**config.mk**
```make
export PLATFORM = asap7
export DESIGN_NAME = best_neighbor_scan
export DESIGN_NICKNAME = d
export VERILOG_FILES = /design/src/rtl/best_nbr_pkg.sv /design/src/rtl/nbr_better_cmp.sv /design/src/rtl/best_neighbor_scan.sv
export SDC_FILE = /design/constraint.sdc
export NUM_CORES = 1
export LEC_CHECK = 0
export ABC_AREA = 1
export BUFFER_PORTS_ARGS = -buffer_cell BUFx4_ASAP7_75t_R
export CAP_MARGIN = 40
export CORE_MARGIN = 0.5
export CORE_UTILIZATION = 42
export CORNER = TC
export DETAILED_ROUTE_END_ITERATION = 10
export MAX_ROUTING_LAYER = M5
export PLACE_DENSITY = 0.64
export SLEW_MARGIN = 20
export SYNTH_ARGS = -nofsm -noshare
export SYNTH_HDL_FRONTEND = slang
export SYNTH_HIERARCHICAL = 1
export SYNTH_MINIMUM_KEEP_SIZE = 0
export SYNTH_SLANG_ARGS = --single-unit
```
**constraint.sdc**
```tcl
# times in ps, capacitances in fF
create_clock -name clock -period 360 [get_ports clock]
set_input_delay 72 -clock clock [delete_from_list [all_inputs] [get_ports clock]]
set_output_delay 72 -clock clock [all_outputs]
set_load 5 [all_outputs]
```
**src/rtl/best_nbr_pkg.sv**
```systemverilog
// -----------------------------------------------------------------------------
// best_nbr_pkg
// Shared definitions for the best-neighbour table scanner.
//   - state_e     : scanner FSM state encoding
//   - MODE_*      : ordering selectors (Q-first / hops-first)
//   - CNT_OFS     : offset of the count word from the table base address
//   - ENTRY_WORDS : words per table entry ({ID, hops, Q})
// No ports (package).
// -----------------------------------------------------------------------------
package best_nbr_pkg;

  typedef enum logic [3:0] {
    ST_IDLE    = 4'd0,
    ST_RD_CNT  = 4'd1,
    ST_CAP_CNT = 4'd2,
    ST_RD_ID   = 4'd3,
    ST_CAP_ID  = 4'd4,
    ST_RD_HOP  = 4'd5,
    ST_CAP_HOP = 4'd6,
    ST_RD_Q    = 4'd7,
    ST_CAP_Q   = 4'd8,
    ST_CMP     = 4'd9,
    ST_DONE    = 4'd10
  } state_e;

  localparam logic MODE_QFIRST = 1'b0;
  localparam logic MODE_HFIRST = 1'b1;

  // Table layout: [base+CNT_OFS] = count, then count x {ID, hops, Q}.
  localparam int CNT_OFS     = 0;
  localparam int ENTRY_WORDS = 3;

endpackage

```
**src/rtl/nbr_better_cmp.sv**
```systemverilog
// -----------------------------------------------------------------------------
// nbr_better_cmp
// Combinational "strictly better" test of a candidate (Q, hops) against a
// reference (Q, hops). All compares are unsigned over the full width.
//   mode   : MODE_QFIRST -> higher Q wins, fewer hops breaks a Q tie
//            MODE_HFIRST -> fewer hops wins, higher Q breaks a hops tie
//   better : 1 when the candidate strictly beats the reference; a full tie
//            returns 0 so the earlier entry is kept.
// Ports: mode, cand_q, cand_h, ref_q, ref_h (in); better (out).
// -----------------------------------------------------------------------------
module nbr_better_cmp
  import best_nbr_pkg::*;
#(
  parameter int WORD_W = 16
) (
  input  logic              mode,
  input  logic [WORD_W-1:0] cand_q,
  input  logic [WORD_W-1:0] cand_h,
  input  logic [WORD_W-1:0] ref_q,
  input  logic [WORD_W-1:0] ref_h,
  output logic              better
);

  logic q_gt;
  logic q_eq;
  logic h_lt;
  logic h_eq;

  always_comb begin
    q_gt = (cand_q > ref_q);
    q_eq = (cand_q == ref_q);
    h_lt = (cand_h < ref_h);
    h_eq = (cand_h == ref_h);
    if (mode == MODE_QFIRST) begin
      better = q_gt | (q_eq & h_lt);
    end else begin
      better = h_lt | (h_eq & q_gt);
    end
  end

endmodule

```
**src/rtl/best_neighbor_scan.sv**
```systemverilog
// -----------------------------------------------------------------------------
// best_neighbor_scan
// On start, walks a neighbour table in node memory (count word followed by
// {ID, hops, Q} triplets) and reports the neighbour that best beats the node's
// own (Q, hops) baseline under the selected ordering.
//
// Memory handshake: every RD_x state drives rd_en=1 with address=pointer; the
// read data is valid on data_in in the following CAP_x state, which captures it
// and advances the pointer. There is no backpressure: memory must answer in
// exactly one cycle.
//
// Ports:
//   clock, nrst          : clock (rising edge), async active-low reset
//   en                   : block enable, low aborts to IDLE without done
//   start, mode          : scan request (IDLE only), ordering select
//   base_addr            : address of the count word
//   node_id              : own ID, matching entries are skipped
//   my_best_q, my_best_h : comparison baseline
//   data_in              : memory read data
//   address, rd_en       : memory read port
//   busy, done           : status, done is a one-cycle pulse
//   best_*               : winning neighbour (held until the next start)
//   nbr_count            : entries scanned after clamping to MAX_NBRS
//   cnt_clamped          : table count exceeded MAX_NBRS
// Optional (macro BEST_NBR_SECOND_EN): second_valid/second_nbr_id/second_hop/
//   second_q report the runner-up under the same ordering.
// -----------------------------------------------------------------------------
module best_neighbor_scan
  import best_nbr_pkg::*;
#(
  parameter int WORD_W   = 16,
  parameter int ADDR_W   = 11,
  parameter int MAX_NBRS = 32
) (
  input  logic                        clock,
  input  logic                        nrst,
  input  logic                        en,
  input  logic                        start,
  input  logic                        mode,
  input  logic [ADDR_W-1:0]           base_addr,
  input  logic [WORD_W-1:0]           node_id,
  input  logic [WORD_W-1:0]           my_best_q,
  input  logic [WORD_W-1:0]           my_best_h,
  input  logic [WORD_W-1:0]           data_in,
  output logic [ADDR_W-1:0]           address,
  output logic                        rd_en,
  output logic                        busy,
  output logic                        done,
  output logic                        best_valid,
  output logic [WORD_W-1:0]           best_nbr_id,
  output logic [WORD_W-1:0]           best_hop,
  output logic [WORD_W-1:0]           best_q,
  output logic [$clog2(MAX_NBRS):0]   nbr_count,
  output logic                        cnt_clamped
`ifdef BEST_NBR_SECOND_EN
  ,
  output logic                        second_valid,
  output logic [WORD_W-1:0]           second_nbr_id,
  output logic [WORD_W-1:0]           second_hop,
  output logic [WORD_W-1:0]           second_q
`endif
);

  localparam int CNT_W = $clog2(MAX_NBRS) + 1;

  state_e              state_q, state_d;
  logic [ADDR_W-1:0]   ptr_q, ptr_d;
  logic [ADDR_W-1:0]   last_addr_q, last_addr_d;
  logic                mode_q, mode_d;
  logic [WORD_W-1:0]   node_id_q, node_id_d;
  logic [CNT_W-1:0]    idx_q, idx_d;
  logic [CNT_W-1:0]    count_q, count_d;
  logic                clamped_q, clamped_d;
  logic [WORD_W-1:0]   cand_id_q, cand_id_d;
  logic [WORD_W-1:0]   cand_h_q, cand_h_d;
  logic [WORD_W-1:0]   cand_q_q, cand_q_d;
  logic                best_valid_q, best_valid_d;
  logic [WORD_W-1:0]   best_id_q, best_id_d;
  logic [WORD_W-1:0]   best_h_q, best_h_d;
  logic [WORD_W-1:0]   best_qv_q, best_qv_d;
  logic                beats_best;
  logic                in_rd;

`ifdef BEST_NBR_SECOND_EN
  logic                sec_valid_q, sec_valid_d;
  logic [WORD_W-1:0]   sec_id_q, sec_id_d;
  logic [WORD_W-1:0]   sec_h_q, sec_h_d;
  logic [WORD_W-1:0]   sec_qv_q, sec_qv_d;
  logic                beats_second;

  nbr_better_cmp #(.WORD_W(WORD_W)) u_cmp_second (
    .mode   (mode_q),
    .cand_q (cand_q_q),
    .cand_h (cand_h_q),
    .ref_q  (sec_qv_q),
    .ref_h  (sec_h_q),
    .better (beats_second)
  );
`endif

  nbr_better_cmp #(.WORD_W(WORD_W)) u_cmp_best (
    .mode   (mode_q),
    .cand_q (cand_q_q),
    .cand_h (cand_h_q),
    .ref_q  (best_qv_q),
    .ref_h  (best_h_q),
    .better (beats_best)
  );

  // Read strobe and address are pure functions of the state register; the
  // address holds its last driven value outside the read states.
  always_comb begin
    in_rd = (state_q == ST_RD_CNT) || (state_q == ST_RD_ID) ||
            (state_q == ST_RD_HOP) || (state_q == ST_RD_Q);
    rd_en   = in_rd;
    address = in_rd ? ptr_q : last_addr_q;
    busy    = (state_q != ST_IDLE);
    done    = (state_q == ST_DONE);
  end

  always_comb begin
    state_d      = state_q;
    ptr_d        = ptr_q;
    last_addr_d  = in_rd ? ptr_q : last_addr_q;
    mode_d       = mode_q;
    node_id_d    = node_id_q;
    idx_d        = idx_q;
    count_d      = count_q;
    clamped_d    = clamped_q;
    cand_id_d    = cand_id_q;
    cand_h_d     = cand_h_q;
    cand_q_d     = cand_q_q;
    best_valid_d = best_valid_q;
    best_id_d    = best_id_q;
    best_h_d     = best_h_q;
    best_qv_d    = best_qv_q;
`ifdef BEST_NBR_SECOND_EN
    sec_valid_d  = sec_valid_q;
    sec_id_d     = sec_id_q;
    sec_h_d      = sec_h_q;
    sec_qv_d     = sec_qv_q;
`endif

    if (!en) begin
      // Abort: back to IDLE with all results frozen and no done pulse.
      state_d = ST_IDLE;
    end else begin
      case (state_q)
        ST_IDLE: begin
          if (start) begin
            mode_d       = mode;
            ptr_d        = base_addr + ADDR_W'(CNT_OFS);
            node_id_d    = node_id;
            idx_d        = '0;
            best_valid_d = 1'b0;
            best_id_d    = '0;
            best_h_d     = my_best_h;
            best_qv_d    = my_best_q;
`ifdef BEST_NBR_SECOND_EN
            sec_valid_d  = 1'b0;
            sec_id_d     = '0;
            sec_h_d      = '0;
            sec_qv_d     = '0;
`endif
            state_d      = ST_RD_CNT;
          end
        end
        ST_RD_CNT: state_d = ST_CAP_CNT;
        ST_CAP_CNT: begin
          ptr_d = ptr_q + ADDR_W'(1);
          if (data_in > WORD_W'(MAX_NBRS)) begin
            count_d   = CNT_W'(MAX_NBRS);
            clamped_d = 1'b1;
          end else begin
            count_d   = data_in[CNT_W-1:0];
            clamped_d = 1'b0;
          end
          state_d = (data_in == '0) ? ST_DONE : ST_RD_ID;
        end
        ST_RD_ID: state_d = ST_CAP_ID;
        ST_CAP_ID: begin
          cand_id_d = data_in;
          ptr_d     = ptr_q + ADDR_W'(1);
          state_d   = ST_RD_HOP;
        end
        ST_RD_HOP: state_d = ST_CAP_HOP;
        ST_CAP_HOP: begin
          cand_h_d = data_in;
          ptr_d    = ptr_q + ADDR_W'(1);
          state_d  = ST_RD_Q;
        end
        ST_RD_Q: state_d = ST_CAP_Q;
        ST_CAP_Q: begin
          cand_q_d = data_in;
          ptr_d    = ptr_q + ADDR_W'(1);
          state_d  = ST_CMP;
        end
        ST_CMP: begin
          if (cand_id_q != node_id_q) begin
            if (beats_best) begin
`ifdef BEST_NBR_SECOND_EN
              // The displaced best (possibly the baseline, flagged invalid)
              // becomes the runner-up.
              sec_valid_d = best_valid_q;
              sec_id_d    = best_id_q;
              sec_h_d     = best_h_q;
              sec_qv_d    = best_qv_q;
`endif
              best_valid_d = 1'b1;
              best_id_d    = cand_id_q;
              best_h_d     = cand_h_q;
              best_qv_d    = cand_q_q;
            end
`ifdef BEST_NBR_SECOND_EN
            // An empty runner-up slot is filled by any non-winning neighbour.
            else if (!sec_valid_q || beats_second) begin
              sec_valid_d = 1'b1;
              sec_id_d    = cand_id_q;
              sec_h_d     = cand_h_q;
              sec_qv_d    = cand_q_q;
            end
`endif
          end
          idx_d   = idx_q + CNT_W'(1);
          state_d = (idx_d == count_q) ? ST_DONE : ST_RD_ID;
        end
        ST_DONE: state_d = ST_IDLE;
        default: state_d = ST_IDLE;
      endcase
    end
  end

  always_ff @(posedge clock or negedge nrst) begin
    if (!nrst) begin
      state_q      <= ST_IDLE;
      ptr_q        <= '0;
      last_addr_q  <= '0;
      mode_q       <= 1'b0;
      node_id_q    <= '0;
      idx_q        <= '0;
      count_q      <= '0;
      clamped_q    <= 1'b0;
      cand_id_q    <= '0;
      cand_h_q     <= '0;
      cand_q_q     <= '0;
      best_valid_q <= 1'b0;
      best_id_q    <= '0;
      best_h_q     <= '0;
      best_qv_q    <= '0;
`ifdef BEST_NBR_SECOND_EN
      sec_valid_q  <= 1'b0;
      sec_id_q     <= '0;
      sec_h_q      <= '0;
      sec_qv_q     <= '0;
`endif
    end else begin
      state_q      <= state_d;
      ptr_q        <= ptr_d;
      last_addr_q  <= last_addr_d;
      mode_q       <= mode_d;
      node_id_q    <= node_id_d;
      idx_q        <= idx_d;
      count_q      <= count_d;
      clamped_q    <= clamped_d;
      cand_id_q    <= cand_id_d;
      cand_h_q     <= cand_h_d;
      cand_q_q     <= cand_q_d;
      best_valid_q <= best_valid_d;
      best_id_q    <= best_id_d;
      best_h_q     <= best_h_d;
      best_qv_q    <= best_qv_d;
`ifdef BEST_NBR_SECOND_EN
      sec_valid_q  <= sec_valid_d;
      sec_id_q     <= sec_id_d;
      sec_h_q      <= sec_h_d;
      sec_qv_q     <= sec_qv_d;
`endif
    end
  end

  assign best_valid  = best_valid_q;
  assign best_nbr_id = best_id_q;
  assign best_hop    = best_h_q;
  assign best_q      = best_qv_q;
  assign nbr_count   = count_q;
  assign cnt_clamped = clamped_q;
`ifdef BEST_NBR_SECOND_EN
  assign second_valid  = sec_valid_q;
  assign second_nbr_id = sec_id_q;
  assign second_hop    = sec_h_q;
  assign second_q      = sec_qv_q;
`endif

endmodule

```
==> key figures, run 1 <==
Power and ir drop
  – Power Density: 15,940 nW/um2
  – Worst VDD drop: 4211 uV
  – Leakage power: 142.7 nW
  – Pwr Total: 2.850 mW

STA
  – Shortest clock period the worst path allows after layout: 381.7 ps
  – Setup total negative slack: -666.1 ps
  – Least-Margin Pin Slew: 167.5 ps
  – Worst hold slack: 13.51 ps
  – Final setup vio count: 49
  – Final cycle utilization of the critical path: 1.060
  – Total count of hold-check failures in the final report: 0
  – Clock skew: 6.750 ps
  – Setup repair after global routing missed its margin: yes
  – Number of pins exceeding their max-slew limit in the final report: 0
  – Fmax achieved: 2620 MHz
  – Worst Setup Slack, final: -21.68 ps
  – Relative slew margins: 0.4764

Yosys
  – Netlist Area Pre-Place: 136.4 um2
  – Register area share after synthesis: 0.4251
  – Number of distinct library cells after synthesis: 37
  – Synth async-reset ratio: 1.000
  – Synthesis warning total: 33
  – Synth Flop Type: DFFASRHQNx1
  – Post-synthesis cell count: 1,011
  – #FFs+latches synth: 153
  – Post-Syn Area per Cell: 0.1350 um2

Drt
  – Count of antenna-violating nets left after detailed routing: 0
  – Average wire length per cell after detail routing: 1.900 um
  – Post-detailed-routing wire length: 2.977 mm
  – Via density per instance: 6.246
  – Vias after detailed routing: 9,788
  – First-pass DRT Iterations: 4
  – Count of unresolved DRC violations after routing: 0
  – Initial drt markers: 172

Layout
  – Final Non-Filler Cells: 1,567
  – Ratio of cells with drive above 1 in the final layout: 0.3359
  – Final Net Count: 1,503
  – Final antenna diode count: 0
  – Area added between synthesis and finish: 31.06%

Placement
  – Number of buffers added on ports: 149
  – HPWL Detailed: 2.214 mm
  – Global placer's final weighted congestion: 0.6020
  – Instance count after placement with tap cells included: 1,518

Clock network
  – Num CTS Buffers: 17
  – Sink Count: 153
  – Later-pin clock latency in the skew report: 86 ps
  – CTS tree: built
  – Maximum level of the CTS H-tree: 4
  – Clock buffer depth: 2
  – Clock transition at the registers of the reported paths: 16 ps
  – Root Buffer Master: BUFx4

Floorplan
  – Total die area: 361.9 um2
  – Die X-Extent: 19.02 um
  – Height of the die: 19.02 um
  – Initial Utilization: 0.4258
  – Rows: 66
  – Number of primary I/O pins: 150
  – Core ar.: 320.4 um2

Worst setup path
  – Depth of the worst register-to-register path: 16
  – Reg-to-reg endpoint: best_nbr_id[4]
  – End point of the critical path: best_nbr_id[4]
  – CP startpoint kind: register
  – Launch point of the critical path: cand_h_q[13]
  – Crit path arrival time: 443 ps
  – Type of destination of the critical path: register
  – Path type of the worst setup path: reg2reg
  – CP Max Fanout: 14
  – Source of the worst register-to-register timing path: cand_h_q[13]
  – Reg-to-reg setup timing slack: -22 ps
  – Required time of the worst setup path: 421 ps

Outcome
  – Status: complete, but fails checks
  – Violations in the final reports: negative setup slack

Global route
  – Largest net degree at the start of global routing: 54
  – Vias in the first global route: 9,122
  – Wire length of the first global-routing pass: 4.683 mm
  – Tot GR Track Use: 0.1337
  – Total grt overflow: 0

Job
  – Max-cap violations: 0

Hold path
  – Worst min path class: in2async
[cell families (layout without fill, tap and decap cells)]
logic type,Yosys count,count (layout),share of synthesized area
AO/OA/AOI/OAI,249,249,0.1916
XOR/XNOR,46,46,0.05621
adder cells (fa/ha/maj),8,8,0.007694
buffers and inverters,208,480,0.08004
flip-flops,153,153,0.4251
other,1,153,0.0003206
AND/OR/NAND/NOR,346,346,0.2390
[layout make-up]
class / instances / area (um2)
clock inverters: 9 / 0.7582
repair buffers: 283 / 29.09
fillers: 1722 / 141.6
clock buffers: 22 / 4.228
inverters: 166 / 8.092
flip-flops and latches: 153 / 58.00
well taps: 132 / 3.849
tie cells: 153 / 6.692
multi-input cells: 649 / 68.12
[cell usage after synthesis (7+ instances only)]
cell         instances  area [um2]
AO22x1               7      0.9185
OAI21x1             67       7.815
OAI22x1             18       2.624
NAND2x2              7       1.021
AND2x2              44       3.849
BUFx2               31       2.260
XNOR2x1             14       2.449
NOR2x1             136       11.90
AND3x1              11      0.9623
NAND2x1            116       10.15
NAND3x1             11       1.764
NOR2x2              10       1.458
INVx1              164       7.173
DFFASRHQNx1        153       58.00
XOR2x2              25       4.010
AOI21x1             17       1.983
MAJx2                8       1.050
AO21x1             124       10.85
[power by group]
| part | internal [mW] | leakage, nW | switching, mW |
|---|---|---|---|
| clock | 0.252 | 7.13 | 0.203 |
| combinational | 0.749 | 109 | 0.801 |
| sequential | 0.703 | 26.5 | 0.143 |
| total | 1.70 | 143 | 1.15 |
[worst min-delay path by stage]
stage,from,to,slack [ps],cells past startpoint
final,nrst,node_id_q[9],14,2
after global routing,node_id[0],node_id_q[0],8,2
after CTS,nrst,node_id_q[9],2,1
after detailed placement,best_nbr_id[1],best_nbr_id[1],56,1
after global placement,best_nbr_id[15],best_nbr_id[15],56,1
after floorplan,nrst,best_hop[0],51,0
[state kept, by name (all words and copies together), names as in the netlist]
signal and count:
cand_q_q 16, best_nbr_id 16, cand_id_q 16, mode_q 1, best_q 16, idx_q 6, nbr_count 6, node_id_q 16
cand_h_q 16, cnt_clamped 1, ptr_q 11, state_q 4, last_addr_q 11, best_valid 1, best_hop 16
[through the flow]
| stage | area, um2 | setup WS (ps) | util |
|---|---|---|---|
| finish | 178.8 | -21.68 | 0.5581 |
| global route | 178.8 | -36.79 | 0.5581 |
| CTS | 177.5 | -16.90 | 0.5540 |
| detailed placement | 170.4 | -26.44 | 0.5319 |
| global placement | 170.4 | -22.94 | 0.5319 |
| floorplan | 143.8 | -18.22 | - |
[per-layer routing]
layer,wire (um),vias to the layer above,global-route usage
M3,1459,491,0.2016
M2,1222,5403,0.2551
M7,0,-,-
M5,75,0,0.02381
M4,219,91,0.02407
M1,-,3803,-
M6,0,0,-
[worst max-delay path, stage by stage (launching register included)]
cell and delay [ps]:
DFFASRHQNx1 61, INVx1 23, NOR2x1 20, NOR2x1 20, NAND3x2 25, NOR2x2 16
NAND2x1 15, AOI21x1 12, NAND2x1 21, NAND2x2 11, INVx2 9, AOI21x1 13
NOR2x2 17, NOR2x2 19, BUFx12f 26, BUFx12f 27, OAI22x1 12
[timing repair]
| item | CTS | global route |
|---|---|---|
| gates resized for setup | 43 | 20 |
| setup buffers | 10 | 5 |
| hold endpoints to repair | 0 | 4 |
| endpoints found under the setup margin | 62 | 61 |
| hold buffers | 0 | 1 |
| pin swaps | 1 | 2 |
| gates cloned | 2 | 0 |
[placed cells by master, fill, tap and decap left out, types with 18 or more instances in the layout]
master / Yosys / routed
DFFASRHQNx1: 153 / 153
BUFx6f: 4 / 31
BUFx10: 0 / 19
INVx2: 2 / 48
OAI22x1: 18 / 18
OAI21x1: 67 / 67
NAND2x1: 116 / 111
XOR2x2: 25 / 25
TIEHIx1: 1 / 153
INVx1: 164 / 114
AND2x2: 44 / 44
NOR2x1: 136 / 130
BUFx3: 6 / 110
BUFx4: 0 / 139
AO21x1: 124 / 124
(Power assumes the default switching activity.)
==> inputs of run 2 (changes only) <==
--- a/config.mk
+++ b/config.mk
@@ -14,5 +14,5 @@
 export DETAILED_ROUTE_END_ITERATION = 10
 export MAX_ROUTING_LAYER = M5
-export PLACE_DENSITY = 0.64
+export PLACE_DENSITY_LB_ADDON = 0.05
 export SLEW_MARGIN = 20
 export SYNTH_ARGS = -nofsm -noshare
==> constraint.sdc (replaced) <==
# times in ps, capacitances in fF
create_clock -name clock -period 360 [get_ports clock]
set_input_delay 90 -clock clock [delete_from_list [all_inputs] [get_ports clock]]
set_output_delay 90 -clock clock [all_outputs]
set_load 5 [all_outputs]
==> run 2 against run 1 <==
Net effect:
- the run still ends with negative setup slack unresolved
- via count up 0.61%
- final area is 0.33% higher
- routed wire length is 2.3% higher
- register-to-register slack about the same
- sequential share of layout area down 0.11 points
- clock power hardly changed
- non-clock buffer count grew 2
- die area unchanged
==> key figures, run 2 (synthesis gave the netlist of run 1 again) <==
Layout
  – Ratio of cells with drive above 1 in the final layout: 0.3359 (unchanged)
  – Fill count: 1,843 (was 1,722)
  – Final antenna diode count: 0 (unchanged)
  – Final Net Count: 1,505 (was 1,503)
  – Final design instance area without fill: 179.4 um2 (was 178.8 um2)
  – Area added between synthesis and finish: 31.50% (was 31.06%)
  – Commonest non-fill, non-tap cells in the layout: DFFASRHQNx1 (153), TIEHIx1 (153), BUFx4 (137) (was DFFASRHQNx1 (153), TIEHIx1 (153), BUFx4 (139))

Placement
  – HPWL Detailed: 2.218 mm (was 2.214 mm)
  – Global placer's final weighted congestion: 0.6118 (was 0.6020)
  – Number of buffers added on ports: 149 (unchanged)
  – Pre-CTS worst setup slack: -28.99 ps (was -26.44 ps)
  – Placed cell area: 170.0 um2 (was 170.4 um2)

Worst setup path
  – Path type of the worst setup path: reg2reg (unchanged)
  – CP Max Fanout: 11 (was 14)
  – Crit path arrival time: 446 ps (was 443 ps)
  – Type of destination of the critical path: register (unchanged)
  – CP dominant cell by count: NAND2x1 (was NOR2x2)
  – Crit-path max cell delay: 61 ps (about the same)
  – Buffers plus inverters on the worst setup path: 4 (unchanged)
  – Reg-to-reg setup timing slack: -22 ps (about the same)
  – Slowest cell on crit path: DFFASRHQNx1 (unchanged)
  – Crit path cell chain: INVx1, INVx2, NOR2x2, NOR2x1, NAND2x1, NOR2x1, NAND2x1, NOR2x2, AOI21x1, NAND2x1, NAND2x2, INVx2, AOI21x1, NOR2x2, NOR2x2, BUFx6f, NAND2x1, NAND2x1 (was INVx1, NOR2x1, NOR2x1, NAND3x2, NOR2x2, NAND2x1, AOI21x1, NAND2x1, NAND2x2, INVx2, AOI21x1, NOR2x2, NOR2x2, BUFx12f, BUFx12f, OAI22x1)
  – Required time of the worst setup path: 424 ps (was 421 ps)
  – CP startpoint kind: register (unchanged)
  – Critical path's top delay family: simple AND/OR/NAND/NOR gates (unchanged)

Global route
  – Wire length of the first global-routing pass: 4.772 mm (was 4.683 mm)
  – Tot GR Track Use: 0.1374 (was 0.1337)
  – Largest net degree at the start of global routing: 60 (was 54)
  – Vias in the first global route: 9,238 (was 9,122)
  – Total grt overflow: 0 (unchanged)

Drt
  – Count of antenna-violating nets left after detailed routing: 0 (unchanged)
  – First-pass DRT Iterations: 4 (unchanged)
  – Count of unresolved DRC violations after routing: 0 (unchanged)
  – Post-detailed-routing wire length: 3.044 mm (was 2.977 mm)
  – Vias after detailed routing: 9,848 (was 9,788)
  – Via density per instance: 6.285 (was 6.246)
  – Average wire length per cell after detail routing: 1.943 um (was 1.900 um)
  – Initial drt markers: 202 (was 172)

Floorplan
  – Total die area: 361.9 um2 (unchanged)
  – Die X-Extent: 19.02 um (unchanged)
  – Number of primary I/O pins: 150 (unchanged)
  – Height of the die: 19.02 um (unchanged)
  – Rows: 66 (unchanged)
  – Initial Utilization: 0.4258 (unchanged)
  – Core ar.: 320.4 um2 (unchanged)

Clock network
  – Clock buffer depth: 2 (unchanged)
  – Sink Count: 153 (unchanged)
  – Maximum level of the CTS H-tree: 4 (unchanged)
  – Clock transition at the registers of the reported paths: 16 ps (about the same)
  – Later-pin clock latency in the skew report: 86 ps (about the same)
  – Num CTS Buffers: 17 (unchanged)
  – CTS tree: built (unchanged)
  – Root Buffer Master: BUFx4 (unchanged)
  – CTS Hold Bufs: 0 (unchanged)

STA
  – Final setup vio count: 60 (was 49)
  – Shortest clock period the worst path allows after layout: 381.7 ps (about the same)
  – Worst hold slack: 15.45 ps (was 13.51 ps)
  – Final cycle utilization of the critical path: 1.060 (about the same)
  – Total count of hold-check failures in the final report: 0 (unchanged)
  – Least-Margin Pin Slew: 122.6 ps (was 167.5 ps)
  – Relative slew margins: 0.6170 (was 0.4764)
  – Worst Setup Slack, final: -21.72 ps (was -21.68 ps)
  – Number of pins exceeding their max-slew limit in the final report: 0 (unchanged)
  – Clock skew: 6.096 ps (was 6.750 ps)
  – Setup total negative slack: -926.6 ps (was -666.1 ps)
  – Fmax achieved: 2620 MHz (about the same)
  – Setup repair after global routing missed its margin: yes (unchanged)

Power and ir drop
  – Worst VDD drop: 4647 uV (was 4211 uV)
  – Power Density: 15,870 nW/um2 (was 15,940 nW/um2)
  – Leakage power: 144.2 nW (was 142.7 nW)

Hold path
  – Worst min path class: in2async (unchanged)

Job
  – Max-cap violations: 0 (unchanged)

Outcome
  – Violations in the final reports: negative setup slack (unchanged)
  – Status: complete, but fails checks (unchanged)
==> run 2: metal layers <==
metal,global-route usage,vias up,wire (um)
M7,-,-,0
M6,-,0,0
M5,0.02550,0,73
M4,0.02385,104,190
M3,0.2085,439,1487
M2,0.2605,5494,1291
M1,-,3811,-
==> run 2: cell type report <==
cell class,count,area (um2),share of cell area
Timing Repair Buffer,285,29.48,0.1643
Inverter,166,8.004,0.04461
Tie cell,153,6.692,0.03730
Tap cell,132,3.849,0.02145
Sequential cell,153,58.00,0.3233
Multi-Input combinational cell,649,68.53,0.3819
Clock inverter,6,0.4374,0.002438
Clock buffer,23,4.432,0.02470
==> run 2: stage by stage <==
stage / power [mW] / instances / util
floorplan: 1.916 / 1163 / -
global placement: 2.330 / 1515 / 0.5307
detailed placement: 2.337 / 1515 / 0.5307
CTS: 2.850 / 1561 / 0.5560
global route: 2.949 / 1567 / 0.5599
finish: 2.848 / 1567 / 0.5599
==> run 2: worst paths after layout <==
path | start | to | depth (start not counted)
setup / recovery | cand_q_q[1] | best_hop[10] | 18
hold / removal | nrst | node_id_q[8] | 1
setup reg to reg | cand_q_q[1] | best_hop[10] | 18
hold reg to reg | best_nbr_id[13] | best_nbr_id[13] | 1
max in group asynchronous | nrst | best_hop[10] | 2
min in group clock | node_id[10] | node_id_q[10] | 2
==> run 2: worst register-to-register path, stage by stage (launching register included) <==
cell	delay, ps
DFFASRHQNx1	61
INVx1	19
INVx2	14
NOR2x2	12
NOR2x1	13
NAND2x1	16
NOR2x1	13
NAND2x1	23
NOR2x2	15
AOI21x1	14
NAND2x1	15
NAND2x2	13
INVx2	9
AOI21x1	19
NOR2x2	20
NOR2x2	23
BUFx6f	30
NAND2x1	19
NAND2x1	12
==> run 2: report_power, final <==
part | switching [mW] | internal, mW
clock | 0.194 | 0.258
sequential | 0.143 | 0.703
combinational | 0.802 | 0.747
total | 1.14 | 1.71
==> run 2: timing repair <==
item | in CTS | in global routing
setup endpoints to repair | 63 | 62
setup buffers | 14 | 6
pin swaps | 14 | 0
cloned | 3 | 1
gates resized for setup | 57 | 12
==> inputs of run 3 (changes only) <==
- CORE_UTILIZATION: 42 -> 53
==> run 3 against run 2 <==
Net effect:
- the flow still finishes with violations (negative setup slack)
- final area up 1.2%
- global-route usage up 2.8 points
- clock skew up 1.5 ps
- routed wire length down 4.1%
- clock power up 4%
- worst hold slack worse by 3.3 ps
- critical path depth down 1
- worst setup slack worse by 4.2 ps
- largest power group unchanged
==> key figures, run 3 (synthesis gave the netlist of run 1 again) <==
Clock network
  – CTS Hold Bufs: 0 (unchanged)
  – Clock transition at the registers of the reported paths: 18 ps (was 16 ps)
  – Later-pin clock latency in the skew report: 88 ps (was 86 ps)
  – Root Buffer Master: BUFx4 (unchanged)
  – Clock buffer depth: 2 (unchanged)
  – Num CTS Buffers: 17 (unchanged)
  – Maximum level of the CTS H-tree: 4 (unchanged)
  – Sink Count: 153 (unchanged)
  – CTS tree: built (unchanged)

STA
  – Final setup vio count: 60 (unchanged)
  – Worst Setup Slack, final: -25.91 ps (was -21.72 ps)
  – Total count of hold-check failures in the final report: 0 (unchanged)
  – Least-Margin Pin Slew: 127.8 ps (was 122.6 ps)
  – Setup repair after global routing missed its margin: yes (unchanged)
  – Fmax achieved: 2591 MHz (was 2620 MHz)
  – Setup total negative slack: -1187 ps (was -926.6 ps)
  – Number of pins exceeding their max-slew limit in the final report: 0 (unchanged)
  – Relative slew margins: 0.6005 (was 0.6170)
  – Shortest clock period the worst path allows after layout: 385.9 ps (was 381.7 ps)
  – Worst hold slack: 12.19 ps (was 15.45 ps)
  – Clock skew: 7.590 ps (was 6.096 ps)
  – Final cycle utilization of the critical path: 1.072 (was 1.060)

Placement
  – Pre-CTS worst setup slack: -25.93 ps (was -28.99 ps)
  – Number of buffers added on ports: 149 (unchanged)
  – HPWL Detailed: 2.135 mm (was 2.218 mm)
  – Global placer's final weighted congestion: 0.6076 (was 0.6118)

Floorplan
  – Height of the die: 17.04 um (was 19.02 um)
  – Core ar.: 254.6 um2 (was 320.4 um2)
  – Number of primary I/O pins: 150 (unchanged)
  – Total die area: 290.5 um2 (was 361.9 um2)
  – Die X-Extent: 17.04 um (was 19.02 um)
  – Initial Utilization: 0.5358 (was 0.4258)
  – Rows: 59 (was 66)

Layout
  – Area added between synthesis and finish: 33.12% (was 31.50%)
  – Commonest non-fill, non-tap cells in the layout: DFFASRHQNx1 (153), TIEHIx1 (153), BUFx4 (137) (unchanged)
  – Area taken by flip-flops and latches: 58.00 um2 (unchanged)
  – Combined area of the multi-input logic cells: 68.58 um2 (was 68.53 um2)
  – Final antenna diode count: 0 (unchanged)
  – Ratio of cells with drive above 1 in the final layout: 0.3472 (was 0.3359)
  – Final Net Count: 1,510 (was 1,505)
  – Fill count: 1,408 (was 1,843)

Worst setup path
  – Buffers plus inverters on the worst setup path: 5 (was 4)
  – Required time of the worst setup path: 424 ps (about the same)
  – Crit-path max cell delay: 65 ps (was 61 ps)
  – Type of destination of the critical path: register (unchanged)
  – Crit path arrival time: 450 ps (was 446 ps)
  – Crit path cell chain: INVx1, BUFx3, OAI22x1, NOR2x1, NAND2x1, NOR2x2, NAND2x1, AOI21x1, NAND2x1, NAND2x2, INVx2, AOI21x1, NOR2x2, NOR2x2, BUFx6f, BUFx6f, OAI22x1 (was INVx1, INVx2, NOR2x2, NOR2x1, NAND2x1, NOR2x1, NAND2x1, NOR2x2, AOI21x1, NAND2x1, NAND2x2, INVx2, AOI21x1, NOR2x2, NOR2x2, BUFx6f, NAND2x1, NAND2x1)
  – CP Max Fanout: 8 (was 11)
  – Slowest cell on crit path: DFFASRHQNx1 (unchanged)
  – Critical path's top delay family: simple AND/OR/NAND/NOR gates (unchanged)
  – CP startpoint kind: register (unchanged)
  – Path type of the worst setup path: reg2reg (unchanged)

Power and ir drop
  – Total internal power: 1.678 mW (was 1.708 mW)
  – Combinational share of power: 0.540 (was 0.544)
  – Switching power as a share of total power: 0.4162 (was 0.4002)
  – Sequential Power Share: 0.295 (was 0.297)
  – Worst VDD drop: 7515 uV (was 4647 uV)
  – Leakage power: 146.0 nW (was 144.2 nW)
  – Pwr Total: 2.874 mW (was 2.848 mW)
  – Switching power of the nets: 1.196 mW (was 1.140 mW)
  – Fraction of power consumed by the clock network: 0.164 (was 0.159)
  – Power Density: 15,820 nW/um2 (was 15,870 nW/um2)

Drt
  – Count of antenna-violating nets left after detailed routing: 0 (unchanged)
  – Vias after detailed routing: 10,002 (was 9,848)
  – Post-detailed-routing wire length: 2.919 mm (was 3.044 mm)
  – Initial drt markers: 139 (was 202)
  – Count of unresolved DRC violations after routing: 0 (unchanged)
  – Via density per instance: 6.407 (was 6.285)
  – First-pass DRT Iterations: 3 (was 4)
  – Average wire length per cell after detail routing: 1.870 um (was 1.943 um)

Global route
  – Tot GR Track Use: 0.1658 (was 0.1374)
  – Total grt overflow: 0 (unchanged)
  – Wire length of the first global-routing pass: 4.638 mm (was 4.772 mm)
  – Vias in the first global route: 9,271 (was 9,238)
  – Largest net degree at the start of global routing: 52 (was 60)

Hold path
  – Worst min path class: in2async (unchanged)

Outcome
  – Violations in the final reports: negative setup slack (unchanged)
  – Status: complete, but fails checks (unchanged)

Job
  – Max-cap violations: 0 (unchanged)
-- run 3: final timing paths --
kind | start | to | slack [ps] | cells past startpoint
max in group asynchronous | nrst | mode_q | 239 | 2
worst max-delay path | cand_h_q[8] | best_nbr_id[3] | -26 | 17
min in group clock | node_id[5] | node_id_q[5] | 28 | 2
worst min-delay path | nrst | cand_h_q[10] | 12 | 1
worst min register to register | best_nbr_id[11] | best_nbr_id[11] | 56 | 1
worst max register to register | cand_h_q[8] | best_nbr_id[3] | -26 | 17
-- run 3: through the flow --
step / area (um2) / util / cells
3_5_place_dp: 170.0 / 0.6675 / 1506
3_3_place_gp: 170.0 / 0.6675 / 1506
2_1_floorplan: 143.8 / - / 1163
6_report: 181.6 / 0.7133 / 1561
4_1_cts: 180.6 / 0.7093 / 1556
5_1_grt: 181.6 / 0.7133 / 1561
-- run 3: what timing repair did --
action | in CTS | in global routing
pin swaps | 6 | 9
resized for setup | 70 | 14
endpoints found under the setup margin | 63 | 63
cloned | 4 | 0
setup buffers | 14 | 5
-- run 3: cell type report --
class | instances | share of cell area
clock inverter | 15 | 0.01903
timing repair buffer | 290 | 0.1646
tap | 118 | 0.01895
inverter | 166 | 0.04503
tie | 153 | 0.03685
sequential | 153 | 0.3193
clock buffer | 17 | 0.01854
multi-input combinational | 649 | 0.3776
-- run 3: power groups by stage --
stage	Clock [mW]	Combinational [mW]	Sequential (mW)
after floorplan	0	1.08	0.838
after global placement	0	1.47	0.853
after detailed placement	0	1.49	0.855
after CTS	0.476	1.54	0.845
after global routing	0.491	1.62	0.859
final	0.472	1.55	0.849
-- run 3: per-layer routing --
layer,GRT usage,routed length (um),up-vias
M3,0.2594,1458,581
M6,-,0,0
M5,0.02408,59,0
M7,-,0,-
M1,-,-,3818
M2,0.3161,1147,5519
M4,0.02619,254,84
